This run uses the ASAP7 PDK with modified .lib files. The gates' delay, capacitance and power values were changed, so the results differ from those of the original ASAP7. The other PDK files (.lef, .gds, wire RC) are unchanged.

[src/rtl/alu_sequencer_if.sv]
// alu_sequencer_if
//   Bundles the three signal groups of the ALU sequencer:
//     cmd_*  : command push channel (valid/ready) into the sequencer FIFO
//     alu_*  : control/operand bus to the external ALU and its result return
//     rsp_*  : response channel (valid/ready) out of the sequencer, plus busy
//   Modports:
//     slave  : the sequencer side (consumes commands, drives ALU and responses)
//     master : the environment side (issues commands, models the ALU, takes responses)
interface alu_sequencer_if #(
  parameter int WIDTH = 8
);
  logic             cmd_valid;
  logic             cmd_ready;
  logic [2:0]       cmd_op;
  logic [WIDTH-1:0] cmd_a;
  logic [WIDTH-1:0] cmd_b;
  logic             cmd_chain;

  logic             alu_on;
  logic [2:0]       alu_in_sel;
  logic [WIDTH-1:0] alu_num1;
  logic [WIDTH-1:0] alu_num2;
  logic [6:0]       alu_out_sel;
  logic [WIDTH-1:0] alu_result;
  logic             alu_overflow;

  logic             rsp_valid;
  logic             rsp_ready;
  logic [WIDTH-1:0] rsp_data;
  logic             rsp_error;
  logic             busy;

  modport slave (
    input  cmd_valid, cmd_op, cmd_a, cmd_b, cmd_chain,
    input  alu_result, alu_overflow,
    input  rsp_ready,
    output cmd_ready,
    output alu_on, alu_in_sel, alu_num1, alu_num2, alu_out_sel,
    output rsp_valid, rsp_data, rsp_error, busy
  );

  modport master (
    output cmd_valid, cmd_op, cmd_a, cmd_b, cmd_chain,
    output alu_result, alu_overflow,
    output rsp_ready,
    input  cmd_ready,
    input  alu_on, alu_in_sel, alu_num1, alu_num2, alu_out_sel,
    input  rsp_valid, rsp_data, rsp_error, busy
  );
endinterface

[src/rtl/alu_sequencer.sv]
// alu_sequencer
//   Queues ALU commands in a small FIFO and runs them one at a time through an
//   external multi-cycle ALU, returning each result on a valid/ready response
//   channel. A command may chain, using the previous result as operand A.
//   Ports:
//     clk  : single rising-edge clock
//     rst  : asynchronous active-high reset
//     bus  : alu_sequencer_if.slave (cmd_*, alu_*, rsp_*, busy)
//   All bus outputs except cmd_ready are registered; cmd_ready decodes only
//   the registered FIFO count.
module alu_sequencer #(
  parameter int WIDTH   = 8,
  parameter int DEPTH   = 4,
  parameter int ALU_LAT = 1
) (
  input  logic             clk,
  input  logic             rst,
  alu_sequencer_if.slave   bus
);

  localparam int PTR_W = (DEPTH > 1) ? $clog2(DEPTH) : 1;
  localparam int CNT_W = $clog2(DEPTH + 1);
  localparam int LAT_W = (ALU_LAT > 1) ? $clog2(ALU_LAT) : 1;

  localparam logic [PTR_W-1:0] PTR_ONE  = PTR_W'(1);
  localparam logic [CNT_W-1:0] CNT_ONE  = CNT_W'(1);
  localparam logic [CNT_W-1:0] CNT_ZERO = CNT_W'(0);
  localparam logic [CNT_W-1:0] CNT_FULL = CNT_W'(DEPTH);
  localparam logic [LAT_W-1:0] LAT_ONE  = LAT_W'(1);
  localparam logic [LAT_W-1:0] LAT_ZERO = LAT_W'(0);
  localparam logic [LAT_W-1:0] LAT_LAST = LAT_W'(ALU_LAT - 1);

  // alu_in_sel one-hot {persist, load, reset}
  localparam logic [2:0] SEL_PERSIST = 3'b100;
  localparam logic [2:0] SEL_LOAD    = 3'b010;
  localparam logic [2:0] SEL_RESET   = 3'b001;

  localparam logic [2:0] OP_MULT    = 3'd6;
  localparam logic [2:0] OP_ILLEGAL = 3'd7;

  localparam logic [WIDTH-1:0] DATA_ZERO = WIDTH'(0);

  typedef enum logic [1:0] {IDLE, ISSUE, WAIT, RESP} state_t;

  // Command opcode to ALU output-select one-hot; bit 6 = and ... bit 0 = mult.
  // The opcode order (xor before not) differs from the select bit order.
  function automatic logic [6:0] op_to_sel(input logic [2:0] op);
    logic [6:0] sel;
    case (op)
      3'd0:    sel = 7'b1000000; // and
      3'd1:    sel = 7'b0100000; // or
      3'd2:    sel = 7'b0001000; // xor
      3'd3:    sel = 7'b0010000; // not
      3'd4:    sel = 7'b0000100; // add
      3'd5:    sel = 7'b0000010; // sub
      3'd6:    sel = 7'b0000001; // mult
      default: sel = 7'b0000000; // illegal
    endcase
    return sel;
  endfunction

  // FIFO storage and bookkeeping
  logic [2:0]       fifo_op    [DEPTH];
  logic [WIDTH-1:0] fifo_a     [DEPTH];
  logic [WIDTH-1:0] fifo_b     [DEPTH];
  logic             fifo_chain [DEPTH];
  logic [PTR_W-1:0] wr_ptr;
  logic [PTR_W-1:0] rd_ptr;
  logic [CNT_W-1:0] count;
  logic [CNT_W-1:0] count_next;
  logic             push;
  logic             pop;

  logic [2:0]       head_op;
  logic [WIDTH-1:0] head_a;
  logic [WIDTH-1:0] head_b;
  logic             head_chain;

  // Sequencer state
  state_t           state;
  state_t           state_next;
  logic [2:0]       cur_op;
  logic [LAT_W-1:0] lat_cnt;
  logic             lat_done;
  logic [WIDTH-1:0] last_res;

  // Registered ALU outputs and their next values
  logic             alu_on_r;
  logic [2:0]       in_sel_r;
  logic [2:0]       in_sel_next;
  logic [WIDTH-1:0] num1_r;
  logic [WIDTH-1:0] num1_next;
  logic [WIDTH-1:0] num2_r;
  logic [WIDTH-1:0] num2_next;
  logic [6:0]       out_sel_r;
  logic [6:0]       out_sel_next;

  // Registered response outputs
  logic             rsp_valid_r;
  logic [WIDTH-1:0] rsp_data_r;
  logic             rsp_error_r;
  logic             busy_r;

  assign bus.cmd_ready = (count != CNT_FULL);
  assign push          = bus.cmd_valid && bus.cmd_ready;

  assign head_op    = fifo_op[rd_ptr];
  assign head_a     = fifo_a[rd_ptr];
  assign head_b     = fifo_b[rd_ptr];
  assign head_chain = fifo_chain[rd_ptr];

  assign lat_done = (lat_cnt == LAT_LAST);

  assign bus.alu_on      = alu_on_r;
  assign bus.alu_in_sel  = in_sel_r;
  assign bus.alu_num1    = num1_r;
  assign bus.alu_num2    = num2_r;
  assign bus.alu_out_sel = out_sel_r;
  assign bus.rsp_valid   = rsp_valid_r;
  assign bus.rsp_data    = rsp_data_r;
  assign bus.rsp_error   = rsp_error_r;
  assign bus.busy        = busy_r;

  // FIFO payload write; storage needs no reset because count gates every read
  always_ff @(posedge clk) begin
    if (push) begin
      fifo_op[wr_ptr]    <= bus.cmd_op;
      fifo_a[wr_ptr]     <= bus.cmd_a;
      fifo_b[wr_ptr]     <= bus.cmd_b;
      fifo_chain[wr_ptr] <= bus.cmd_chain;
    end
  end

  // FIFO occupancy next value from simultaneous push/pop
  always_comb begin
    count_next = count;
    case ({push, pop})
      2'b10:   count_next = count + CNT_ONE;
      2'b01:   count_next = count - CNT_ONE;
      default: count_next = count;
    endcase
  end

  // FIFO pointer and count registers; pointers wrap naturally at DEPTH
  always_ff @(posedge clk or posedge rst) begin
    if (rst) begin
      wr_ptr <= PTR_W'(0);
      rd_ptr <= PTR_W'(0);
      count  <= CNT_ZERO;
    end else begin
      if (push) begin
        wr_ptr <= wr_ptr + PTR_ONE;
      end
      if (pop) begin
        rd_ptr <= rd_ptr + PTR_ONE;
      end
      count <= count_next;
    end
  end

  // FSM next state, FIFO pop, and next values for the registered ALU bus
  always_comb begin
    state_next   = state;
    pop          = 1'b0;
    in_sel_next  = SEL_PERSIST;
    num1_next    = DATA_ZERO;
    num2_next    = DATA_ZERO;
    out_sel_next = 7'b0000000;

    case (state)
      IDLE: begin
        if (count != CNT_ZERO) begin
          pop        = 1'b1;
          state_next = ISSUE;
        end else begin
          state_next = IDLE;
        end
      end
      ISSUE: begin
        if (cur_op == OP_ILLEGAL) begin
          state_next = RESP;
        end else begin
          state_next = WAIT;
        end
      end
      WAIT: begin
        if (lat_done) begin
          state_next = RESP;
        end else begin
          state_next = WAIT;
        end
      end
      RESP: begin
        if (bus.rsp_ready) begin
          state_next = IDLE;
        end else begin
          state_next = RESP;
        end
      end
      default: state_next = IDLE;
    endcase

    // Outputs are computed for the state being entered so they can be
    // registered and still line up with that state.
    case (state_next)
      ISSUE: begin
        // ISSUE is only entered from IDLE with a pop, so the head is the command
        if (head_op != OP_ILLEGAL) begin
          in_sel_next  = SEL_LOAD;
          num1_next    = head_chain ? last_res : head_a;
          num2_next    = head_b;
          out_sel_next = op_to_sel(head_op);
        end else begin
          in_sel_next  = SEL_PERSIST;
        end
      end
      WAIT: begin
        in_sel_next  = SEL_PERSIST;
        num1_next    = num1_r;
        num2_next    = num2_r;
        out_sel_next = out_sel_r;
      end
      default: begin
        in_sel_next  = SEL_PERSIST;
      end
    endcase
  end

  // FSM state, current opcode and ALU latency counter
  always_ff @(posedge clk or posedge rst) begin
    if (rst) begin
      state   <= IDLE;
      cur_op  <= 3'd0;
      lat_cnt <= LAT_ZERO;
    end else begin
      state <= state_next;
      if (pop) begin
        cur_op <= head_op;
      end
      if ((state == WAIT) && !lat_done) begin
        lat_cnt <= lat_cnt + LAT_ONE;
      end else begin
        lat_cnt <= LAT_ZERO;
      end
    end
  end

  // Registered ALU control bus
  always_ff @(posedge clk or posedge rst) begin
    if (rst) begin
      alu_on_r  <= 1'b0;
      in_sel_r  <= SEL_RESET;
      num1_r    <= DATA_ZERO;
      num2_r    <= DATA_ZERO;
      out_sel_r <= 7'b0000000;
    end else begin
      alu_on_r  <= 1'b1;
      in_sel_r  <= in_sel_next;
      num1_r    <= num1_next;
      num2_r    <= num2_next;
      out_sel_r <= out_sel_next;
    end
  end

  // Result capture, response channel and busy flag
  always_ff @(posedge clk or posedge rst) begin
    if (rst) begin
      last_res    <= DATA_ZERO;
      rsp_valid_r <= 1'b0;
      rsp_data_r  <= DATA_ZERO;
      rsp_error_r <= 1'b0;
      busy_r      <= 1'b0;
    end else begin
      if ((state == ISSUE) && (cur_op == OP_ILLEGAL)) begin
        // Illegal opcode never reaches the ALU and leaves last_res alone
        rsp_data_r  <= DATA_ZERO;
        rsp_error_r <= 1'b1;
      end else if ((state == WAIT) && lat_done) begin
        // Overflow is only meaningful for mult; other ops ignore the flag
        rsp_data_r  <= bus.alu_result;
        rsp_error_r <= (cur_op == OP_MULT) && bus.alu_overflow;
        last_res    <= bus.alu_result;
      end
      rsp_valid_r <= (state_next == RESP);
      busy_r      <= (state_next != IDLE) || (count_next != CNT_ZERO);
    end
  end

endmodule

[src/flat_wrapper.sv]
// flat-port wrapper written by rule: the top's interface ports become plain ports
module alu_sequencer_flat 
#(
  parameter int WIDTH   = 8,
  parameter int DEPTH   = 4,
  parameter int ALU_LAT = 1
)
  (clk, rst, bus_cmd_valid, bus_cmd_op, bus_cmd_a, bus_cmd_b, bus_cmd_chain, bus_alu_result, bus_alu_overflow, bus_rsp_ready, bus_cmd_ready, bus_alu_on, bus_alu_in_sel, bus_alu_num1, bus_alu_num2, bus_alu_out_sel, bus_rsp_valid, bus_rsp_data, bus_rsp_error, bus_busy);
  alu_sequencer_if #(.WIDTH(WIDTH)) bus_i ();
  input  logic clk;
  input  logic rst;
  input wire logic [$bits(bus_i.cmd_valid)-1:0] bus_cmd_valid;
  input wire logic [$bits(bus_i.cmd_op)-1:0] bus_cmd_op;
  input wire logic [$bits(bus_i.cmd_a)-1:0] bus_cmd_a;
  input wire logic [$bits(bus_i.cmd_b)-1:0] bus_cmd_b;
  input wire logic [$bits(bus_i.cmd_chain)-1:0] bus_cmd_chain;
  input wire logic [$bits(bus_i.alu_result)-1:0] bus_alu_result;
  input wire logic [$bits(bus_i.alu_overflow)-1:0] bus_alu_overflow;
  input wire logic [$bits(bus_i.rsp_ready)-1:0] bus_rsp_ready;
  output wire logic [$bits(bus_i.cmd_ready)-1:0] bus_cmd_ready;
  output wire logic [$bits(bus_i.alu_on)-1:0] bus_alu_on;
  output wire logic [$bits(bus_i.alu_in_sel)-1:0] bus_alu_in_sel;
  output wire logic [$bits(bus_i.alu_num1)-1:0] bus_alu_num1;
  output wire logic [$bits(bus_i.alu_num2)-1:0] bus_alu_num2;
  output wire logic [$bits(bus_i.alu_out_sel)-1:0] bus_alu_out_sel;
  output wire logic [$bits(bus_i.rsp_valid)-1:0] bus_rsp_valid;
  output wire logic [$bits(bus_i.rsp_data)-1:0] bus_rsp_data;
  output wire logic [$bits(bus_i.rsp_error)-1:0] bus_rsp_error;
  output wire logic [$bits(bus_i.busy)-1:0] bus_busy;
  assign bus_i.cmd_valid = bus_cmd_valid;
  assign bus_i.cmd_op = bus_cmd_op;
  assign bus_i.cmd_a = bus_cmd_a;
  assign bus_i.cmd_b = bus_cmd_b;
  assign bus_i.cmd_chain = bus_cmd_chain;
  assign bus_i.alu_result = bus_alu_result;
  assign bus_i.alu_overflow = bus_alu_overflow;
  assign bus_i.rsp_ready = bus_rsp_ready;
  assign bus_cmd_ready = bus_i.cmd_ready;
  assign bus_alu_on = bus_i.alu_on;
  assign bus_alu_in_sel = bus_i.alu_in_sel;
  assign bus_alu_num1 = bus_i.alu_num1;
  assign bus_alu_num2 = bus_i.alu_num2;
  assign bus_alu_out_sel = bus_i.alu_out_sel;
  assign bus_rsp_valid = bus_i.rsp_valid;
  assign bus_rsp_data = bus_i.rsp_data;
  assign bus_rsp_error = bus_i.rsp_error;
  assign bus_busy = bus_i.busy;
  alu_sequencer #(.WIDTH(WIDTH), .DEPTH(DEPTH), .ALU_LAT(ALU_LAT)) u_core (.clk(clk), .rst(rst), .bus(bus_i));
endmodule
[config.mk]
export PLATFORM = asap7
export DESIGN_NAME = alu_sequencer_flat
export DESIGN_NICKNAME = d
export VERILOG_FILES = /design/src/rtl/alu_sequencer_if.sv /design/src/rtl/alu_sequencer.sv /design/src/flat_wrapper.sv
export SDC_FILE = /design/constraint.sdc
export NUM_CORES = 1
export LEC_CHECK = 0
export BUFFER_PORTS_ARGS = -buffer_cell BUFx4_ASAP7_75t_R
export CAP_MARGIN = 15
export CORE_MARGIN = 3
export CORE_UTILIZATION = 37
export CORNER = WC
export CTS_CLUSTER_DIAMETER = 30
export DETAILED_ROUTE_END_ITERATION = 10
export PLACE_DENSITY_LB_ADDON = 0.25
export SYNTH_ARGS = -nofsm -noshare
export SYNTH_HDL_FRONTEND = slang
export SYNTH_SLANG_ARGS = --single-unit
export WC_NLDM_LIB_FILES = /design/modified/asap7sc7p5t_AO_RVT_SS_nldm_211120.lib /design/modified/asap7sc7p5t_INVBUF_RVT_SS_nldm_220122.lib /design/modified/asap7sc7p5t_OA_RVT_SS_nldm_211120.lib /design/modified/asap7sc7p5t_SIMPLE_RVT_SS_nldm_211120.lib /design/modified/asap7sc7p5t_SEQ_RVT_SS_nldm_220123.lib
[constraint.sdc]
# times in ps, capacitances in fF
create_clock -name clk -period 430 [get_ports clk]
set_input_delay 21.5 -clock clk [delete_from_list [all_inputs] [get_ports clk]]
set_output_delay 21.5 -clock clk [all_outputs]
set_load 10 [all_outputs]
[asap7_excerpts/config.mk]
# Some lines of asap7/config.mk
# The design's config.mk overrides what is set with ?=.
export DONT_USE_CELLS          = *x1p*_ASAP7* *xp*_ASAP7*
export DONT_USE_CELLS          += SDF* ICG*
export IO_PLACER_H             ?= M4
export IO_PLACER_V             ?= M5
export PLACE_DENSITY ?= 0.60
export MIN_ROUTING_LAYER       ?= M2
export MIN_CLK_ROUTING_LAYER   ?= M4
export MAX_ROUTING_LAYER       ?= M7
[asap7_excerpts/tech.lef]
# Some lines of asap7/lef/asap7_tech_1x_201209.lef
LAYER M1
  TYPE ROUTING ;
  DIRECTION VERTICAL ;
  PITCH 0.036 ;
  WIDTH 0.018 ;
END M1
LAYER M2
  TYPE ROUTING ;
  DIRECTION HORIZONTAL ;
  WIDTH 0.018 ;
  PITCH 0.045 0.036 ;
END M2
LAYER M3
  TYPE ROUTING ;
  DIRECTION VERTICAL ;
  PITCH 0.036 ;
  WIDTH 0.018 ;
END M3
LAYER M4
  TYPE ROUTING ;
  DIRECTION HORIZONTAL ;
  PITCH 0.048 ;
  WIDTH 0.024 ;
END M4
LAYER M5
  TYPE ROUTING ;
  DIRECTION VERTICAL ;
  PITCH 0.048 ;
  WIDTH 0.024 ;
END M5
LAYER M6
  TYPE ROUTING ;
  DIRECTION HORIZONTAL ;
  PITCH 0.064 ;
  WIDTH 0.032 ;
END M6
LAYER M7
  TYPE ROUTING ;
  DIRECTION VERTICAL ;
  PITCH 0.064 ;
  WIDTH 0.032 ;
  TYPE ROUTING ;
  DIRECTION VERTICAL ;
END M7
# Some lines of asap7/lef/asap7sc7p5t_28_R_1x_220121a.lef
SITE asap7sc7p5t
  CLASS CORE ;
  SIZE 0.054 BY 0.270 ;
END asap7sc7p5t
[asap7_excerpts/setRC.tcl]
# Some lines of asap7/setRC.tcl
# kohm/um and fF/um, for estimates until the routed wires are extracted.
set_layer_rc -layer M2 -resistance 4.62311E-02 -capacitance 1.84542E-01
set_layer_rc -layer M3 -resistance 3.63251E-02 -capacitance 1.53955E-01
set_layer_rc -layer M4 -resistance 2.03083E-02 -capacitance 1.89434E-01
set_layer_rc -layer M5 -resistance 1.93005E-02 -capacitance 1.71593E-01
set_layer_rc -layer M6 -resistance 1.18619E-02 -capacitance 1.76146E-01
set_layer_rc -layer M7 -resistance 1.25311E-02 -capacitance 1.47030E-01
set_wire_rc -signal -resistance 3.23151E-02 -capacitance 1.73323E-01
set_wire_rc -clock -resistance 5.13971E-02 -capacitance 1.44549E-01
[asap7_excerpts/modified/cells.lib]
/* Modified .lib (not the original ASAP7 values) */
/* An excerpt, not the whole library; the values are the modified ones that the flow read. Cells:
   for some kinds of gate, the type with the most instances after synthesis (run 1). Some cells of
   the worst setup path after synthesis (run 1) are included. Delay tables are given for some arcs
   of that path, cut to the rows and columns near its slews and loads. Where several tables fit an
   arc's edges, the slowest sets its delay; tables that set no delay on this path are left out. The
   other tables are samples, cut to their first index points. Units and nominal conditions, the same
   in each file, are given once. Everything else is left out. */
/* /design/modified/asap7sc7p5t_AO_RVT_SS_nldm_211120.lib (modified) */
library (asap7sc7p5t_AO_RVT_SS_nldm_211120) {
  delay_model : table_lookup;
  capacitive_load_unit (1,ff);
  leakage_power_unit : "1pW";
  time_unit : "1ps";
  voltage_unit : "1V";
  input_threshold_pct_fall : 50;
  input_threshold_pct_rise : 50;
  nom_voltage : 0.63;
  output_threshold_pct_fall : 50;
  output_threshold_pct_rise : 50;
  slew_lower_threshold_pct_fall : 10;
  slew_lower_threshold_pct_rise : 10;
  slew_upper_threshold_pct_fall : 90;
  slew_upper_threshold_pct_rise : 90;
  lu_table_template (delay_template_7x7_x1) {
    variable_1 : input_net_transition;
    variable_2 : total_output_net_capacitance;
  }
  power_lut_template (power_template_7x7_x1) {
    variable_1 : input_transition_time;
    variable_2 : total_output_net_capacitance;
  }
  cell (AO21x1_ASAP7_75t_R) {
    area : 0.08748;
    leakage_power () {
      value : 3717.68;
    }
    pin (Y) {
      direction : output;
      function : "(A1 * A2) + (B)";
      timing () {
        related_pin : "A2";
        timing_sense : positive_unate;
        timing_type : combinational;
        cell_fall (delay_template_7x7_x1) {
          index_1 ("10, 20, 40");
          index_2 ("0.72, 1.44");
          values ( \
            "26.5339, 30.6152", \
            "29.1042, 33.1759", \
            "34.2225, 38.2402" \
          );
        }
      }
      internal_power () {
        related_pin : "B";
        when : "(!A1 * !A2)";
        rise_power (power_template_7x7_x1) {
          index_1 ("5, 10");
          index_2 ("0.72, 1.44, 2.88");
          values ( \
            "0.0990809, 0.102331, 0.104815", \
            "0.0962108, 0.0995869, 0.102306" \
          );
        }
      }
    }
    pin (A1) {
      direction : input;
      capacitance : 0.632842;
      rise_capacitance : 0.632842;
      fall_capacitance : 0.623684;
    }
    pin (A2) {
      direction : input;
      capacitance : 0.64975;
      rise_capacitance : 0.649457;
      fall_capacitance : 0.64975;
    }
    pin (B) {
      direction : input;
      capacitance : 0.650843;
      rise_capacitance : 0.646169;
      fall_capacitance : 0.650843;
    }
  }
}
/* /design/modified/asap7sc7p5t_INVBUF_RVT_SS_nldm_220122.lib (modified) */
library (asap7sc7p5t_INVBUF_RVT_SS_nldm_211120) {
  lu_table_template (delay_template_7x7_x1) {
    variable_1 : input_net_transition;
    variable_2 : total_output_net_capacitance;
  }
  cell (BUFx2_ASAP7_75t_R) {
    area : 0.0729;
    leakage_power () {
      value : 4771.33;
    }
    pin (Y) {
      direction : output;
      function : "A";
    }
    pin (A) {
      direction : input;
      capacitance : 0.46598;
      rise_capacitance : 0.46598;
      fall_capacitance : 0.465865;
    }
  }
  cell (BUFx6f_ASAP7_75t_R) {
    area : 0.1458;
    pin (Y) {
      direction : output;
      function : "A";
      timing () {
        related_pin : "A";
        timing_sense : positive_unate;
        timing_type : combinational;
        cell_fall (delay_template_7x7_x1) {
          index_1 ("10, 20");
          index_2 ("2.88, 5.76, 11.52, 23.04");
          values ( \
            "23.5523, 26.6381, 31.8309, 41.1354", \
            "26.7916, 29.939, 35.1894, 44.485" \
          );
        }
      }
    }
    pin (A) {
      direction : input;
      capacitance : 1.0297;
      rise_capacitance : 1.0297;
      fall_capacitance : 1.02858;
    }
  }
  cell (INVx1_ASAP7_75t_R) {
    area : 0.04374;
    leakage_power () {
      value : 1124.38;
    }
    pin (Y) {
      direction : output;
      function : "!A";
      timing () {
        related_pin : "A";
        timing_sense : negative_unate;
        timing_type : combinational;
        cell_rise (delay_template_7x7_x1) {
          index_1 ("5, 10, 20");
          index_2 ("0.72, 1.44, 2.88");
          values ( \
            "9.14115, 13.4534, 21.9684", \
            "10.7691, 15.1111, 23.6358", \
            "13.9932, 18.4265, 26.9704" \
          );
        }
      }
    }
    pin (A) {
      direction : input;
      capacitance : 0.671369;
      rise_capacitance : 0.671369;
      fall_capacitance : 0.67061;
    }
  }
}
/* /design/modified/asap7sc7p5t_OA_RVT_SS_nldm_211120.lib (modified) */
library (asap7sc7p5t_OA_RVT_SS_nldm_211120) {
  lu_table_template (delay_template_7x7_x1) {
    variable_1 : input_net_transition;
    variable_2 : total_output_net_capacitance;
  }
  cell (OA211x2_ASAP7_75t_R) {
    area : 0.11664;
    leakage_power () {
      value : 5611.8;
    }
    pin (Y) {
      direction : output;
      function : "(A1 * B * C) + (A2 * B * C)";
    }
    pin (A1) {
      direction : input;
      capacitance : 0.420842;
      rise_capacitance : 0.41855;
      fall_capacitance : 0.420842;
    }
    pin (A2) {
      direction : input;
      capacitance : 0.447705;
      rise_capacitance : 0.447705;
      fall_capacitance : 0.447286;
    }
    pin (B) {
      direction : input;
      capacitance : 0.339396;
      rise_capacitance : 0.339396;
      fall_capacitance : 0.33474;
    }
    pin (C) {
      direction : input;
      capacitance : 0.348895;
      rise_capacitance : 0.348895;
      fall_capacitance : 0.34249;
    }
  }
  cell (OA21x2_ASAP7_75t_R) {
    area : 0.10206;
    pin (Y) {
      direction : output;
      function : "(A1 * B) + (A2 * B)";
      timing () {
        related_pin : "A2";
        timing_sense : positive_unate;
        timing_type : combinational;
        cell_fall (delay_template_7x7_x1) {
          index_1 ("20, 40, 80");
          index_2 ("1.44, 2.88");
          values ( \
            "35.82, 40.5363", \
            "41.3398, 46.0324", \
            "50.5783, 55.4472" \
          );
        }
      }
    }
    pin (A1) {
      direction : input;
      capacitance : 0.477095;
      rise_capacitance : 0.472748;
      fall_capacitance : 0.477095;
    }
    pin (A2) {
      direction : input;
      capacitance : 0.504919;
      rise_capacitance : 0.504919;
      fall_capacitance : 0.504195;
    }
    pin (B) {
      direction : input;
      capacitance : 0.494395;
      rise_capacitance : 0.494395;
      fall_capacitance : 0.488759;
    }
  }
}
/* /design/modified/asap7sc7p5t_SIMPLE_RVT_SS_nldm_211120.lib (modified) */
library (asap7sc7p5t_SIMPLE_RVT_SS_nldm_211120) {
  lu_table_template (delay_template_7x7_x1) {
    variable_1 : input_net_transition;
    variable_2 : total_output_net_capacitance;
  }
  power_lut_template (power_template_7x7_x1) {
    variable_1 : input_transition_time;
    variable_2 : total_output_net_capacitance;
  }
  cell (AND2x4_ASAP7_75t_R) {
    area : 0.1458;
    pin (Y) {
      direction : output;
      function : "(A * B)";
      timing () {
        related_pin : "A";
        timing_sense : positive_unate;
        timing_type : combinational;
        cell_fall (delay_template_7x7_x1) {
          index_1 ("40, 80");
          index_2 ("2.88, 5.76, 11.52");
          values ( \
            "44.0476, 48.9947, 57.4658", \
            "56.6391, 61.8592, 70.5842" \
          );
        }
      }
    }
    pin (A) {
      direction : input;
      capacitance : 1.08621;
      rise_capacitance : 1.08621;
      fall_capacitance : 1.06392;
    }
    pin (B) {
      direction : input;
      capacitance : 1.04296;
      rise_capacitance : 1.04234;
      fall_capacitance : 1.04296;
    }
  }
  cell (AND3x1_ASAP7_75t_R) {
    area : 0.08748;
    leakage_power () {
      value : 3015.6;
    }
    pin (Y) {
      direction : output;
      function : "(A * B * C)";
    }
    pin (A) {
      direction : input;
      capacitance : 0.625482;
      rise_capacitance : 0.623632;
      fall_capacitance : 0.625482;
    }
    pin (B) {
      direction : input;
      capacitance : 0.582692;
      rise_capacitance : 0.582692;
      fall_capacitance : 0.572262;
    }
    pin (C) {
      direction : input;
      capacitance : 0.581791;
      rise_capacitance : 0.581791;
      fall_capacitance : 0.569346;
    }
  }
  cell (NAND2x1_ASAP7_75t_R) {
    area : 0.08748;
    leakage_power () {
      value : 2478.36;
    }
    pin (Y) {
      direction : output;
      function : "(!A) + (!B)";
      timing () {
        related_pin : "A";
        timing_sense : negative_unate;
        timing_type : combinational;
        cell_rise (delay_template_7x7_x1) {
          index_1 ("5, 10, 20");
          index_2 ("0.72, 1.44, 2.88");
          values ( \
            "15.3981, 20.2807, 29.84", \
            "17.0895, 22.0139, 31.613", \
            "20.7286, 25.6232, 35.2225" \
          );
        }
      }
    }
    pin (A) {
      direction : input;
      capacitance : 0.850907;
      rise_capacitance : 0.850907;
      fall_capacitance : 0.821026;
    }
    pin (B) {
      direction : input;
      capacitance : 0.850488;
      rise_capacitance : 0.850404;
      fall_capacitance : 0.850488;
    }
  }
  cell (NOR2x1_ASAP7_75t_R) {
    area : 0.08748;
    leakage_power () {
      value : 2380.45;
    }
    pin (Y) {
      direction : output;
      function : "(!A * !B)";
      timing () {
        related_pin : "A";
        timing_sense : negative_unate;
        timing_type : combinational;
        cell_rise (delay_template_7x7_x1) {
          index_1 ("5, 10");
          index_2 ("0.72, 1.44");
          values ( \
            "13.3869, 17.851", \
            "14.9537, 19.4509" \
          );
        }
      }
      internal_power () {
        related_pin : "B";
        rise_power (power_template_7x7_x1) {
          index_1 ("5, 10");
          index_2 ("0.72, 1.44");
          values ( \
            "0.265013, 0.26887", \
            "0.257908, 0.262534" \
          );
        }
      }
    }
    pin (A) {
      direction : input;
      capacitance : 1.00602;
      rise_capacitance : 0.977008;
      fall_capacitance : 1.00602;
    }
    pin (B) {
      direction : input;
      capacitance : 1.02255;
      rise_capacitance : 1.02255;
      fall_capacitance : 1.02071;
    }
  }
  cell (OR3x1_ASAP7_75t_R) {
    area : 0.08748;
    leakage_power () {
      value : 2319.36;
    }
    pin (Y) {
      direction : output;
      function : "(A) + (B) + (C)";
    }
    pin (A) {
      direction : input;
      capacitance : 0.724916;
      rise_capacitance : 0.724916;
      fall_capacitance : 0.723939;
    }
    pin (B) {
      direction : input;
      capacitance : 0.674392;
      rise_capacitance : 0.665688;
      fall_capacitance : 0.674392;
    }
    pin (C) {
      direction : input;
      capacitance : 0.67508;
      rise_capacitance : 0.663287;
      fall_capacitance : 0.67508;
    }
  }
  cell (OR5x2_ASAP7_75t_R) {
    area : 0.13122;
    pin (Y) {
      direction : output;
      function : "(A) + (B) + (C) + (D) + (E)";
      timing () {
        related_pin : "E";
        timing_sense : positive_unate;
        timing_type : combinational;
        cell_fall (delay_template_7x7_x1) {
          index_1 ("5, 10, 20");
          index_2 ("1.44, 2.88, 5.76");
          values ( \
            "119.497, 130.734, 148.136", \
            "121.223, 132.472, 149.85", \
            "123.91, 135.148, 152.576" \
          );
        }
      }
    }
    pin (A) {
      direction : input;
      capacitance : 0.636739;
      rise_capacitance : 0.636739;
      fall_capacitance : 0.627477;
    }
    pin (B) {
      direction : input;
      capacitance : 0.570336;
      rise_capacitance : 0.565623;
      fall_capacitance : 0.570336;
    }
    pin (C) {
      direction : input;
      capacitance : 0.568156;
      rise_capacitance : 0.560782;
      fall_capacitance : 0.568156;
    }
    pin (D) {
      direction : input;
      capacitance : 0.57125;
      rise_capacitance : 0.561337;
      fall_capacitance : 0.57125;
    }
    pin (E) {
      direction : input;
      capacitance : 0.621088;
      rise_capacitance : 0.608043;
      fall_capacitance : 0.621088;
    }
  }
  cell (TIEHIx1_ASAP7_75t_R) {
    area : 0.04374;
    leakage_power () {
      value : 2.78744;
    }
    pin (H) {
      direction : output;
      function : "1";
    }
  }
  cell (XNOR2x1_ASAP7_75t_R) {
    area : 0.17496;
    pin (Y) {
      direction : output;
      function : "(A * B) + (!A * !B)";
      timing () {
        related_pin : "B";
        timing_sense : positive_unate;
        timing_type : combinational;
        when : "A";
        cell_fall (delay_template_7x7_x1) {
          index_1 ("5, 10, 20, 40");
          index_2 ("0.72, 1.44");
          values ( \
            "25.3479, 29.0684", \
            "27.1139, 30.8328", \
            "30.6988, 34.4216", \
            "37.299, 40.9872" \
          );
        }
      }
    }
    pin (A) {
      direction : input;
      capacitance : 1.28165;
      rise_capacitance : 1.27066;
      fall_capacitance : 1.28165;
    }
    pin (B) {
      direction : input;
      capacitance : 1.28977;
      rise_capacitance : 1.28447;
      fall_capacitance : 1.28977;
    }
  }
  cell (XNOR2x2_ASAP7_75t_R) {
    area : 0.16038;
    leakage_power () {
      value : 8003.1;
    }
    pin (Y) {
      direction : output;
      function : "(A * B) + (!A * !B)";
    }
    pin (A) {
      direction : input;
      capacitance : 0.830016;
      rise_capacitance : 0.829267;
      fall_capacitance : 0.830016;
    }
    pin (B) {
      direction : input;
      capacitance : 0.790088;
      rise_capacitance : 0.790088;
      fall_capacitance : 0.711756;
    }
  }
}
/* /design/modified/asap7sc7p5t_SEQ_RVT_SS_nldm_220123.lib (modified) */
library (asap7sc7p5t_SEQ_RVT_SS_nldm_220123) {
  lu_table_template (delay_template_7x7) {
    variable_1 : input_net_transition;
    variable_2 : total_output_net_capacitance;
  }
  power_lut_template (passive_power_template_7x1) {
    variable_1 : input_transition_time;
  }
  cell (DFFASRHQNx1_ASAP7_75t_R) {
    area : 0.37908;
    pin (QN) {
      direction : output;
      function : "IQN";
      timing () {
        related_pin : "CLK";
        timing_sense : non_unate;
        timing_type : rising_edge;
        cell_fall (delay_template_7x7) {
          index_1 ("5, 10");
          index_2 ("2.88, 5.76, 11.52");
          values ( \
            "105.972, 126.933, 160.252", \
            "107.865, 128.812, 162.168" \
          );
        }
      }
    }
    pin (CLK) {
      direction : input;
      capacitance : 0.555497;
      rise_capacitance : 0.555497;
      fall_capacitance : 0.554747;
    }
    pin (D) {
      direction : input;
      capacitance : 0.675598;
      rise_capacitance : 0.675598;
      fall_capacitance : 0.667767;
    }
    pin (RESETN) {
      direction : input;
      capacitance : 0.901152;
      rise_capacitance : 0.901152;
      fall_capacitance : 0.897364;
    }
    pin (SETN) {
      direction : input;
      capacitance : 1.3138;
      rise_capacitance : 1.3138;
      fall_capacitance : 1.31315;
    }
    ff (IQN,IQNN) {
      clear : "!SETN";
      clocked_on : "CLK";
      next_state : "!D";
      preset : "!RESETN";
    }
  }
  cell (DFFHQNx1_ASAP7_75t_R) {
    area : 0.2916;
    leakage_power () {
      value : 6989.09;
    }
    pin (QN) {
      direction : output;
      function : "IQN";
    }
    pin (CLK) {
      direction : input;
      capacitance : 0.571697;
      rise_capacitance : 0.571606;
      fall_capacitance : 0.571697;
      internal_power () {
        when : "(!D * !QN)";
        fall_power (passive_power_template_7x1) {
          index_1 ("5, 10");
          values ( \
            "0.830396, 0.826526" \
          );
        }
      }
    }
    pin (D) {
      direction : input;
      capacitance : 0.671649;
      rise_capacitance : 0.671649;
      fall_capacitance : 0.663881;
    }
    ff (IQN,IQNN) {
      clocked_on : "CLK";
      next_state : "!D";
    }
  }
}
The following results are with the modified .lib, not the original.
; ---- Yosys cells after proc, flatten, opt, wreduce, memory -nomap -nowiden
; Memory sizes are Yosys's and may differ from the RTL's.
; Cells that the tools add are included.
[totals]
regBits = 59
mem_bits_rw = 80
input_bits = 33
output_inout_bits = 39
wordCells = 83
memories = 4
[op_classes]
add_sub_neg = 5
eq_ne = 18
n_mux = 25
n_bitwise = 2
n_reduce_logical = 13
[mem_list]
columns = memory, depth, word_bits, read_ports, rd_ports_with_merged_regs, wr, line
row1 = u_core.fifo_a, 4, 8, 1, 0, 1, alu_sequencer.sv:64  ; logic [WIDTH-1:0] fifo_a [DEPTH];
row2 = u_core.fifo_b, 4, 8, 1, 0, 1, alu_sequencer.sv:65  ; logic [WIDTH-1:0] fifo_b [DEPTH];
row3 = u_core.fifo_op, 4, 3, 1, 0, 1, alu_sequencer.sv:63  ; logic [2:0] fifo_op [DEPTH];
row4 = u_core.fifo_chain, 4, 1, 1, 0, 1, alu_sequencer.sv:66  ; logic fifo_chain [DEPTH];
[ops]
columns = op, n
row1 = $pmux 7 s7, 1
row2 = $mux 8, 5
row3 = $pmux 8 s2, 2
row4 = $eq 3x3->1 const B, 5
row5 = $pmux 7 s2, 1
row6 = $eq 2x2->1 const B, 5
row7 = $mux 1, 10
row8 = $pmux 2 s4, 1
row9 = $mux 7, 1
row10 = $eq 2x1->1 const B, 3
row11 = $eq 3x2->1 const B, 2
row12 = $mux 3, 2
row13 = $ne 3x3->1 const B, 2
row14 = $pmux 3 s2, 1
row15 = $reduce_bool 3->1, 2
row16 = $logic_and 1x1->1, 5
row17 = $add 2x1->2 const B, 2
row18 = $reduce_bool 2->1, 2
row19 = $add 3x1->3 const B, 1
row20 = $eq 3x1->1 const B, 1
row21 = $logic_not 3->1, 1
row22 = $sub 3x1->3 const B, 1
row23 = $logic_not 2->1, 1
row24 = $mux 2, 1
row25 = other kinds (4), 5

; ---- Depth between registers and ports, before layout
; Gate-level depths: netlist (run 1).
[depth]
depth_word = 7
depth_mapped = 9
ltp_nobuf = 5

; ---- Worst setup path after synthesis (run 1)
; No wires, ideal clock.
[synth_timing]
kind = reg2reg
from = register u_core.count[1]
to = register u_core.busy_r, in the netlist u_core.bus.busy
setup_time_ps = 17.4
arrival_ps = 409.2
required_time_ps = 412.6
setup_slack_ps = 3.3
path_stages_with_launch = 7
period_less_slack_ps = 426.7
path_cell_list = DFFASRHQNx1 > AND2x4 > AO21x1 > BUFx6f > XNOR2x1 > OA21x2 > OR5x2
[synth_between]
elab_chain_cells = 7
[synth_rtl]
columns = element, line
row1 = start: declaration, alu_sequencer.sv:69  ; logic [CNT_W-1:0] count;
row2 = start signal: assignment, alu_sequencer.sv:157  ; count <= count_next;
row3 = $reduce_bool 3->1, alu_sequencer.sv:172  ; if (count != CNT_ZERO) begin
row4 = $mux 1, alu_sequencer.sv:172
row5 = $mux 1, alu_sequencer.sv:170  ; case (state)
row6 = $eq 2x1->1 / $eq 2x2->1 (equally long branches), alu_sequencer.sv:137  ; case ({push, pop})
row7 = $pmux 3 s2, alu_sequencer.sv:137
row8 = $reduce_bool 3->1, alu_sequencer.sv:285  ; busy_r <= (state_next != IDLE) || (count_next != CNT_ZERO);
row9 = $logic_or 1x1->1 *, alu_sequencer.sv:285
row10 = end signal: assignment, alu_sequencer.sv:285
row11 = end: declaration, alu_sequencer.sv:102  ; logic busy_r;
; Mark *: on every way between the ends. The rest lies on a longest branch, timed or not.
; A chain may end at the register's enable or synchronous reset.

; ---- Worst setup path after layout (run 1)
[layout_timing]
from = register u_core.rd_ptr[0]
to = register u_core.num1_r[0], in the netlist u_core.bus.alu_num1[0]
[layout_between]
elab_chain_cells = 4
[layout_rtl]
columns = element, line
row1 = start: declaration, alu_sequencer.sv:68  ; logic [PTR_W-1:0] rd_ptr;
row2 = start signal: assignment, alu_sequencer.sv:155  ; rd_ptr <= rd_ptr + PTR_ONE;
row3 = $mem_v2 4x3 (tied with other cells), --
row4 = $ne 3x3->1 / $mux 8 (equally long branches), "alu_sequencer.sv:208, alu_sequencer.sv:210"
row5 = $mux 8 *, alu_sequencer.sv:208  ; if (head_op != OP_ILLEGAL) begin
row6 = $pmux 8 s2 *, alu_sequencer.sv:205  ; case (state_next)
row7 = end signal: assignment, alu_sequencer.sv:259  ; num1_r <= num1_next;
row8 = end: declaration, alu_sequencer.sv:91  ; logic [WIDTH-1:0] num1_r;
; Marked as above.

; ---- Use of the excerpt's cells after synthesis (run 1)
[synth_cell_usage]
columns = cell_type, n, total_area_um2
row1 = AO21x1, 100, 8.748
row2 = NOR2x1, 95, 8.311
row3 = INVx1, 91, 3.980
row4 = DFFHQNx1, 80, 23.328
row5 = DFFASRHQNx1, 58, 21.987
row6 = NAND2x1, 56, 4.899
row7 = OA211x2, 32, 3.732
row8 = BUFx2, 30, 2.187
row9 = OA21x2, 17, 1.735
row10 = OR3x1, 12, 1.050
row11 = BUFx6f, 6, 0.875
row12 = XNOR2x2, 5, 0.802
row13 = AND3x1, 5, 0.437
row14 = XNOR2x1, 1, 0.175
row15 = AND2x4, 1, 0.146
row16 = OR5x2, 1, 0.131
row17 = TIEHIx1, 1, 0.044
row18 = other types (14), 59, 6.721
row19 = all cells, 650, 89.288

; ---- Slew, load and delay along the worst setup path after synthesis (run 1)
; No wires, ideal clock.
[synth_launch]
kind = reg2reg
launch_clk_at_ps = 0.0
[synth_path_arcs]
columns = cell_type, pins, edges, in_slew_ps, load_cap_fF, arc_delay_ps
row1 = DFFASRHQNx1, CLK->QN, rise->fall, 0.0, 4.11, 113.0
row2 = AND2x4, A->Y, fall->fall, 73.0, 2.59, 53.9
row3 = AO21x1, A2->Y, fall->fall, 17.7, 1.03, 30.3
row4 = BUFx6f, A->Y, fall->fall, 16.3, 7.13, 30.0
row5 = XNOR2x1, B->Y, fall->fall, 17.9, 1.22, 32.5
row6 = OA21x2, A2->Y, fall->fall, 22.0, 0.62, 33.7
row7 = OR5x2, E->Y, fall->fall, 12.4, 0.67, 115.8
[synth_path_end]
arrival_ps = 409.2
required_time_ps = 412.6
setup_slack_ps = 3.3

The following results are with the modified .lib, not the original.
==> metrics, run 1 <==
unrepaired setup endpoints after global routing=false; placed cell count=874; CTS tree=done; pin count of the biggest net entering global routing=37; Overflow after GRT=0; Antenna Nets Post-Route=0; Arr. time, crit path=501 ps; root buffer cell=BUFx4; # nets final=921; clock sinks=138; vias in the first global route=5731; total CTS buffers=17; Routed WL=1890 um; global-route wire length before repair=2920 um; H-tree levels=4; Max Fclk=2370 MHz; GRT Overall Usage=4.91%; CP required=508 ps; Detailed Place HPWL=1360 um; CTS max path bufs=2; peak supply drop=6.07 mV; Pins Over Slew Limit=0; Cell Count, Final, Fillers Out=1013; critical path class=reg -> reg; synth top area cells=DFFHQNx1, DFFASRHQNx1, AO21x1; DRT iter0 DRCs=120; status=finished, final reports clean; skew final=8.88 ps; register area share after synthesis=50.8%; Synth warnings=1; post-synth top area share=26.1%; power density cells=20600 nW/um^2; Initial DRT Pass Iterations=3; Clock Latency Late Sink=114 ps; IO Pins=72; final hold vios=0; count of state elements after synthesis=138; DRC=0; Reg clk slew, reported paths=25 ps; via count=6306; setup TNS=0 ps; Leakage=2830 nW; Syn Area/Cell=0.137 um^2; Final Setup Violations=0; GP Congestion=0.518; most frequent CP cell=NAND2x1; Period Utilization, post-route=98.3%; Critical Path Fanout Max=21; Buffers on Ports=71; Area Growth Syn to Fin=29.4%; Initial Utilization=38.1%; diode count=0; core area=234 um^2; cell area after synthesis=89.3 um^2; row count=56; Slowest-stage cell, CP=DFFASRHQNx1; layout cell share with drive strength beyond 1=34.1%; Synth area leader=DFFHQNx1; Routed WL per cell=1.87 um; Die Wd=21.5 um; Crit. End Element=flip-flop; Startpoint Class=flip-flop; cell chain of the critical path=BUFx6f > NAND2x1 > OA211x2 > AO21x1 > BUFx3 > NAND2x1 > AO32x1; Hold Path Class=in -> reg; cell count after synthesis=650; Die Area=464 um^2; Die Y=21.5 um; via/cell ratio=6.23; headroom to the max-slew limit=42.5%; slowest cell delay on critical path=88 ps; Yosys cell types=31; post-route minimum period=423 ps; most frequent cells in the layout=AO21x1, BUFx2, NOR2x1, INVx1, DFFHQNx1; Max Cap Viol=0; post-cts resize count=0; Slew @ Worst Pin=184 ps
==> repair_timing <==
| item | CTS | global route |
|---|---|---|
| hold buffers | 89 | 11 |
| setup buffers | 0 | 5 |
| endpoints found under the hold margin | 136 | 37 |
| endpoints found under the setup margin | 0 | 46 |
==> kinds of logic after synthesis <==
family / after synthesis / share of synthesized area [%]
xor gates and xnor gates: 6 / 1.09
and+or+nand+nor: 179 / 17.9
other: 2 / 0.0980
DFF: 138 / 50.8
AOI/OAI and AO/OA: 186 / 21.0
buffers and inverters: 139 / 9.19
==> per-layer routing <==
layer  wire length [um]  GRT usage [%]
M4                  154           1.80
M3                  911           9.48
M7                    0              0
M2                  763           11.0
M6                    0              0
M5                   62           1.64
==> cells in the mapped netlist <==
library cell	instances
TIEHIx1	1
XNOR2x1	1
AND2x2	3
OR3x1	12
BUFx2	30
OR2x2	2
OR4x1	1
AO21x1	100
DFFASRHQNx1	58
OA21x2	17
BUFx3	10
AND2x4	1
BUFx8	1
AOI21x1	3
NAND2x1	56
TIELOx1	1
AND3x1	5
INVx1	91
OA211x2	32
AO32x1	25
BUFx6f	6
OA31x2	1
DFFHQNx1	80
AO22x1	8
NOR2x1	95
OR2x6	1
NAND2x2	1
OR5x2	1
XNOR2x2	5
OR4x2	1
BUFx5	1
==> flip-flops by register name, summed over array words and instances, names as in the netlist <==
signal / count
u_core.bus.rsp_data: 8
u_core.bus.busy: 1
u_core.count: 3
u_core.last_res: 8
u_core.state: 2
u_core.bus.alu_in_sel: 3
u_core.cur_op: 3
u_core.bus.rsp_valid: 1
u_core.bus.alu_out_sel: 7
u_core.bus.alu_on: 1
u_core.bus.alu_num2: 8
u_core.bus.alu_num1: 8
u_core.fifo_a: 32
u_core.bus.rsp_error: 1
u_core.fifo_chain: 4
u_core.rd_ptr: 2
u_core.fifo_op: 12
u_core.wr_ptr: 2
u_core.fifo_b: 32
==> power breakdown <==
part           total, W  switching [W]  internal [W]  leakage, nW
Clock          0.000326       0.000161      0.000165          220
Sequential      0.00106      0.0000957      0.000967          828
Combinational  0.000989       0.000475      0.000512         1780
==> final cells by class <==
cell class / instances / area [um^2]
clock buffers: 17 / 3.37
clock inverters: 15 / 2.68
fillers: 1170 / 119
inverters: 91 / 4.01
multi-input cells: 373 / 36.1
flip-flops and latches: 138 / 45.3
well taps: 112 / 3.27
tie cells: 60 / 2.62
repair buffers: 207 / 18.2
==> worst max-delay path: cells and delay by family, from the launching register on <==
| family | cells | cell delay, ps |
|---|---|---|
| flops | 1 | 88 |
| compound gates | 3 | 151 |
| simple gates | 2 | 42 |
| buf+inv | 2 | 99 |
==> path summary, 6_finish.rpt <==
path / to / slack (ps) / start / depth (start not counted)
worst min-delay path: u_core.fifo_b[2][1]$_DFFE_PP_ / 6 / bus_cmd_b[1] / 4
worst min register to register: u_core.bus.rsp_data[3]$_DFFE_PP0P_ / 97 / u_core.bus.rsp_data[3]$_DFFE_PP0P_ / 2
min in group asynchronous: u_core.bus.rsp_data[7]$_DFFE_PP0P_ / 11 / rst / 4
worst max register to register: u_core.bus.alu_num1[0]$_DFFE_PP0N_ / 7 / u_core.rd_ptr[0]$_DFFE_PP0P_ / 7
max in group asynchronous: u_core.rd_ptr[1]$_DFFE_PP0P_ / 278 / rst / 5
worst max-delay path: u_core.bus.alu_num1[0]$_DFFE_PP0N_ / 7 / u_core.rd_ptr[0]$_DFFE_PP0P_ / 7
==> through the flow <==
stage          power, W  cell area, um^2  hold WS [ps]  setup slack (ps)  util [%]
2_1_floorplan   0.00190             91.8          31.7              3.34         -
3_3_place_gp    0.00201              101          69.4              10.9      43.2
3_5_place_dp    0.00202              101          69.2              2.95      43.2
4_1_cts         0.00236              114        0.0214              2.87      48.6
5_1_grt         0.00244              116         0.859             0.224      49.3
6_report        0.00238              116          5.85              7.26      49.3
Power figures use the tool's default switching activity.
==> run 2: changes to the inputs <==
--- a/config.mk
+++ b/config.mk
@@ -5,7 +5,7 @@
 export SDC_FILE = /design/constraint.sdc
 export NUM_CORES = 1
 export LEC_CHECK = 0
-export BUFFER_PORTS_ARGS = -buffer_cell BUFx4_ASAP7_75t_R
+export BUFFER_PORTS_ARGS = -buffer_cell BUFx2_ASAP7_75t_R
 export CAP_MARGIN = 15
 export CORE_MARGIN = 3
 export CORE_UTILIZATION = 37
The following results are with the modified .lib, not the original.
==> run 2 against run 1 <==
Net effect:
- largest power group unchanged
- final area fell by 3.0%
- worst hold slack got worse by 2.4 ps
- critical path type unchanged
- register-to-register slack got worse by 3 ps
- sequential power barely moved
- sequential share of layout area rose by 1.2 points
- via count fell by 0.81%
- critical path depth fell by 1
- non-clock buffer count did not move
- routed wire length fell by 1.6%
- sequential cell count did not move
- fmax fell by 0.72%
- power fell by 1.9%
==> metrics, run 2 (synthesis gave the netlist of run 1 again) <==
post-route cell area=112 um^2 (-3.0%); Reg clk slew, reported paths=23 ps (about the same); DRT iter0 DRCs=127 (+5.8%); GRT Overall Usage=4.87% (-0.035 points); GR Layer Usage M4=1.54% (-0.27 points); Slowest-stage cell, CP=OR5x2; Crit. End Element=flip-flop; CP required=533 ps (+25 ps); Clock Latency Late Sink=111 ps (-3 ps); WP buf/inv=1 (-1); layout cell share with drive strength beyond 1=33.9% (-0.22 points); R2R cell count=6 (-1); Initial DRT Pass Iterations=4 (+1); Initial Utilization=38.1% (unchanged); slowest cell delay on critical path=117 ps (+29 ps); worst r2r src=u_core.count[1]$_DFF_PP0_; power density cells=20800 nW/um^2 (+1.0%); via/cell ratio=6.19 (-0.51%); cell chain of the critical path=BUFx3 > AND2x4 > AO21x1 > XNOR2x1 > OA21x2 > OR5x2; Period Utilization, post-route=99.0% (+0.71 points); Die Wd=21.5 um (unchanged); Routed WL per cell=1.84 um (-1.3%); global-route wire length before repair=2940 um (+0.58%); Max Cap Viol=0 (unchanged); via count=6255 (-0.81%); Detailed Place HPWL=1340 um (-1.5%); row count=56 (unchanged); final hold vios=0 (unchanged); grt M3 use=9.15% (-0.33 points); critical path class=reg -> reg; # nets final=919 (-0.22%); headroom to the max-slew limit=35.4% (-7.1 points); H-tree levels=4 (unchanged); CTS max path bufs=2 (unchanged); Area Growth Syn to Fin=25.6%; IO Pins=72 (unchanged); Power Total=0.00233 W (-1.9%); root buffer cell=BUFx4; Max Fclk=2350 MHz (-0.72%); vias in the first global route=5747 (+0.28%); core area=234 um^2 (unchanged); peak supply drop=6.30 mV (+3.8%); DP Area=98.9 um^2 (-2.3%); Routed WL=1860 um (-1.6%); Storage cell area=45.3 um^2 (unchanged); diode count=0 (unchanged); flop2flop setup slack=4 ps (-3 ps); r2r endpoint=u_core.bus.busy$_DFF_PP0_; Pins Over Slew Limit=0 (unchanged); GR Util M2=11.6% (+0.55 points); Leakage=2640 nW (-6.8%); fillers=1162 (-0.68%); critical path's top delay family=simple AND/OR/NAND/NOR gates; Critical Path Fanout Max=4 (-81%); most frequent cells in the layout=BUFx2, AO21x1, NOR2x1, INVx1, DFFHQNx1; Arr. time, crit path=528 ps (+28 ps); Die Area=464 um^2 (unchanged); Slew @ Worst Pin=207 ps (+22.7 ps); Antenna Nets Post-Route=0 (unchanged); Die Y=21.5 um (unchanged); GP Congestion=0.531 (+2.4%); top flop regs=u_core.fifo_a (32), u_core.fifo_b (32), u_core.fifo_op (12); total CTS buffers=17 (unchanged); Multi-input gate area=35.7 um^2 (-1.2%); post-route minimum period=426 ps (+3.06 ps); skew final=8.65 ps (-0.228 ps); pin count of the biggest net entering global routing=42 (+14%); CTS tree=done; Overflow after GRT=0 (unchanged); clock sinks=138 (unchanged); Final Setup Violations=0 (unchanged); most common cell after layout, fill and taps aside=BUFx2; Startpoint Class=flip-flop; layer with the highest usage=M2; DRC=0 (unchanged); Hold Path Class=in -> async; Buffers on Ports=71 (unchanged); status=finished, final reports clean; final core utilization=47.8% (-1.5 points)
-- run 2: cell types whose count changed in the layout (fill, tap and decap cells not counted), moves of 2 or more --
cell,delta
BUFx2,+73
BUFx3,-3
BUFx4,-71
BUFx6f,+3
CKINVDCx6p67,-3
INVx3,+3
INVx4,-2
INVx5,+3
INVx6,-3
OA31x2,-2
-- run 2: metal layers --
metal  wire length, um  part of all wire (%)  up-vias
M7                   0                     0        -
M4                 136                   7.3       52
M6                   0                     0        0
M1                   -                     -     2530
M3                 872                    47      283
M2                 787                    42     3388
M5                  64                   3.4        2
-- run 2: worst max path at each step --
| stage | startpoint | end | slack, ps | depth (start not counted) |
|---|---|---|---|---|
| 3_5_place_dp | u_core.state[0]$_DFF_PP0_ | u_core.bus.busy$_DFF_PP0_ | 5 | 5 |
| 3_3_place_gp | u_core.state[0]$_DFF_PP0_ | u_core.bus.busy$_DFF_PP0_ | 10 | 5 |
| 4_1_cts | u_core.rd_ptr[0]$_DFFE_PP0P_ | u_core.bus.alu_num1[6]$_DFFE_PP0N_ | 2 | 6 |
| 2_1_floorplan | u_core.count[1]$_DFF_PP0_ | u_core.bus.busy$_DFF_PP0_ | 3 | 6 |
| 5_1_grt | u_core.count[1]$_DFF_PP0_ | u_core.bus.busy$_DFF_PP0_ | -1 | 6 |
| 6_report | u_core.count[1]$_DFF_PP0_ | u_core.bus.busy$_DFF_PP0_ | 4 | 6 |
-- run 2: power by group --
part	leakage (nW)	total, W	switching [W]	internal [W]
logic	1590	0.000958	0.000466	0.000491
clock network	220	0.000310	0.000141	0.000168
registers	828	0.00106	0.0000964	0.000967
-- run 2: area by class of cell --
type | count | area share (%)
Clock buffer | 20 | 3.33
Sequential cell | 138 | 40.4
Timing Repair Buffer | 207 | 14.5
Multi-Input combinational cell | 371 | 31.8
Clock inverter | 11 | 1.12
Tap cell | 112 | 2.91
Tie cell | 60 | 2.34
Inverter | 91 | 3.58
-- run 2: worst register-to-register path, stage delays in order (launching register included) --
cell	delay (ps)
DFFASRHQNx1	112
BUFx3	41
AND2x4	34
AO21x1	38
XNOR2x1	39
OA21x2	36
OR5x2	117
-- run 2: through the flow --
step / hold slack, ps / TNS (ps) / worst slack [ps] / instances
final: 3.45 / 0 / 4.20 / 1010
after global routing: 2.60 / -1.30 / -1.13 / 1010
after CTS: 4.05 / 0 / 2.41 / 1003
after detailed placement: 59.0 / 0 / 4.86 / 871
after global placement: 59.4 / 0 / 9.97 / 871
after floorplan: 31.7 / 0 / 3.34 / 708
-- run 2: repair_timing --
action / in CTS / in global routing
resized for setup: 0 / 1
setup buffers: 0 / 7
setup endpoints to repair: 0 / 62
hold buffers: 101 / 0
hold endpoints to repair: 137 / 0
==> run 3: changes to the inputs <==
--- a/config.mk
+++ b/config.mk
@@ -7,6 +7,7 @@
 export LEC_CHECK = 0
 export BUFFER_PORTS_ARGS = -buffer_cell BUFx2_ASAP7_75t_R
 export CAP_MARGIN = 15
+export CORE_ASPECT_RATIO = 0.9
 export CORE_MARGIN = 3
 export CORE_UTILIZATION = 37
 export CORNER = WC
The following results are with the modified .lib, not the original.
==> run 3 against run 2 <==
Net effect:
- final area increased by 2.0%
- worst hold slack improved by 3.1 ps
- non-clock buffer count increased by 5
- largest cell class unchanged
- die area about the same
- largest power group unchanged
- power increased by 1.8%
==> metrics, run 3 (synthesis gave the netlist of run 1 again) <==
Cell Count, Final, Fillers Out=1012 (+0.20%); H-tree levels=4 (unchanged); Period Utilization, post-route=97.9% (-1.1 points); Critical Path Sink=u_core.fifo_a[3][0]$_DFFE_PP_; final hold vios=0 (unchanged); Clock Latency Late Sink=113 ps (+2 ps); worst r2r src=u_core.count[0]$_DFF_PP0_; sw power=0.000733 W (+4.3%); Die Y=20.7 um (-3.7%); Power Total=0.00237 W (+1.8%); Area Growth Syn to Fin=28.1%; skew final=8.52 ps (-0.127 ps); Routed WL=1930 um (+3.9%); Startpoint Class=flip-flop; status=finished, final reports clean; Reg clk slew, reported paths=25 ps (about the same); Leakage=2700 nW (+2.1%); placed cell count=870 (-0.11%); sequential share of power=44.9% (-0.7 points); grt M3 use=9.85% (+0.70 points); clock sinks=138 (unchanged); R2R cell count=7 (+1); Max Fclk=2380 MHz (+1.2%); top flop regs=u_core.fifo_a (32), u_core.fifo_b (32), u_core.fifo_op (12); flop2flop setup slack=9 ps (+5 ps); core area=233 um^2 (-0.41%); Initial Utilization=38.3% (+0.16 points); peak supply drop=7.25 mV (+15%); most frequent cells in the layout=BUFx2, AO21x1, NOR2x1, INVx1, DFFHQNx1; Clk pwr share=14.0% (+0.7 points); Int Pwr=0.00164 W (+0.72%); CP startpoint=u_core.count[0]$_DFF_PP0_; vias in the first global route=6010 (+4.6%); r2r endpoint=u_core.fifo_a[3][0]$_DFFE_PP_; Crit. End Element=flip-flop; DRT iter0 DRCs=95 (-25%); GP Congestion=0.524 (-1.3%); IO Pins=72 (unchanged); total CTS buffers=17 (unchanged); combinational power share=41.1% (about the same); Hold Path Class=in -> reg; DRC=0 (unchanged); Overflow after GRT=0 (unchanged); critical path class=reg -> reg; GR Layer Usage M4=1.55% (+0.013 points); Detailed Place HPWL=1380 um (+3.4%); diode count=0 (unchanged); GRT Overall Usage=5.03% (+0.16 points); global-route wire length before repair=3050 um (+3.8%); CTS max path bufs=2 (unchanged); CP required=533 ps (about the same); Pins Over Slew Limit=0 (unchanged); Slew @ Worst Pin=230 ps (+23.5 ps); most common cell after layout, fill and taps aside=BUFx2; power density cells=20700 nW/um^2 (-0.24%); Die Area=464 um^2 (about the same); Final Setup Violations=0 (unchanged); headroom to the max-slew limit=28.0% (-7.3 points); Sw Share=30.9% (+0.73 points); Die Wd=22.4 um (+3.9%); layer with the highest usage=M2; CTS tree=done; post-route minimum period=421 ps (-4.92 ps); root buffer cell=BUFx4; Critical Path Fanout Max=25 (+21); via count=6340 (+1.4%); layout cell share with drive strength beyond 1=35.0% (+1.1 points); Buffers on Ports=71 (unchanged); Antenna Nets Post-Route=0 (unchanged); Initial DRT Pass Iterations=4 (unchanged); GR Util M2=11.5% (-0.069 points); Arr. time, crit path=524 ps (-4 ps); Max Cap Viol=0 (unchanged); row count=53 (-5.4%); Routed WL per cell=1.91 um (+3.7%); via/cell ratio=6.26 (+1.2%); pin count of the biggest net entering global routing=31 (-26%); # nets final=926 (+0.76%)
-- run 3: layer usage --
layer	vias up	wire (um)
M7	-	0
M6	0	0
M5	0	55
M4	58	131
M3	253	917
M2	3478	830
M1	2551	-
-- run 3: per-stage QoR --
stage	hold slack (ps)	setup WS (ps)	setup TNS, ps	utilization, %	area [um^2]
floorplan	31.7	3.34	0	-	91.8
global placement	60.0	2.25	0	42.5	99.2
detailed placement	59.4	-1.62	-1.62	42.5	99.2
CTS	2.61	0.656	0	48.7	114
global route	0.724	-0.596	-1.26	49.0	114
finish	6.51	9.12	0	49.0	114
-- run 3: cell type report --
| type | count | area [um^2] |
|---|---|---|
| inverters | 91 | 4.02 |
| well taps | 106 | 3.09 |
| flip-flops and latches | 138 | 45.3 |
| repair buffers | 212 | 16.8 |
| fillers | 1208 | 119 |
| clock buffers | 18 | 3.57 |
| clock inverters | 14 | 2.77 |
| multi-input cells | 373 | 36.3 |
| tie cells | 60 | 2.62 |
-- run 3: how the worst min path moves through the flow --
stage / start / endpoint / slack [ps] / depth (start not counted)
2_1_floorplan: bus_cmd_op[1] / u_core.fifo_op[3][1]$_DFFE_PP_ / 32 / 1
3_3_place_gp: bus_alu_result[5] / u_core.last_res[5]$_DFFE_PP0P_ / 60 / 2
3_5_place_dp: bus_alu_result[1] / u_core.last_res[1]$_DFFE_PP0P_ / 59 / 2
4_1_cts: bus_cmd_valid / u_core.wr_ptr[1]$_DFFE_PP0P_ / 3 / 5
5_1_grt: bus_cmd_valid / u_core.wr_ptr[1]$_DFFE_PP0P_ / 0.7 / 5
6_report: bus_cmd_valid / u_core.wr_ptr[1]$_DFFE_PP0P_ / 7 / 5
-- run 3: worst max-delay path: stages, from the launching register on --
cell,delay (ps)
DFFASRHQNx1,108
BUFx3,42
NAND2x1,26
OA21x2,58
AND3x2,60
BUFx10,42
NOR2x1,27
AO21x1,32
-- run 3: power by group through the flow --
stage / Clock, W / Sequential (W) / Combinational, W
4_1_cts: 0.000335 / 0.00107 / 0.000962
6_report: 0.000332 / 0.00107 / 0.000976
5_1_grt: 0.000346 / 0.00107 / 0.00102
3_3_place_gp: 0 / 0.00108 / 0.000917
2_1_floorplan: 0 / 0.00107 / 0.000827
3_5_place_dp: 0 / 0.00108 / 0.000925
-- run 3: repair_timing --
| item | CTS | global route |
|---|---|---|
| gates cloned | 1 | 1 |
| endpoints found under the hold margin | 134 | 0 |
| setup buffers | 1 | 3 |
| hold buffers | 104 | 0 |
| endpoints found under the setup margin | 24 | 83 |
| pin swaps | 1 | 1 |
| gates resized for setup | 3 | 8 |
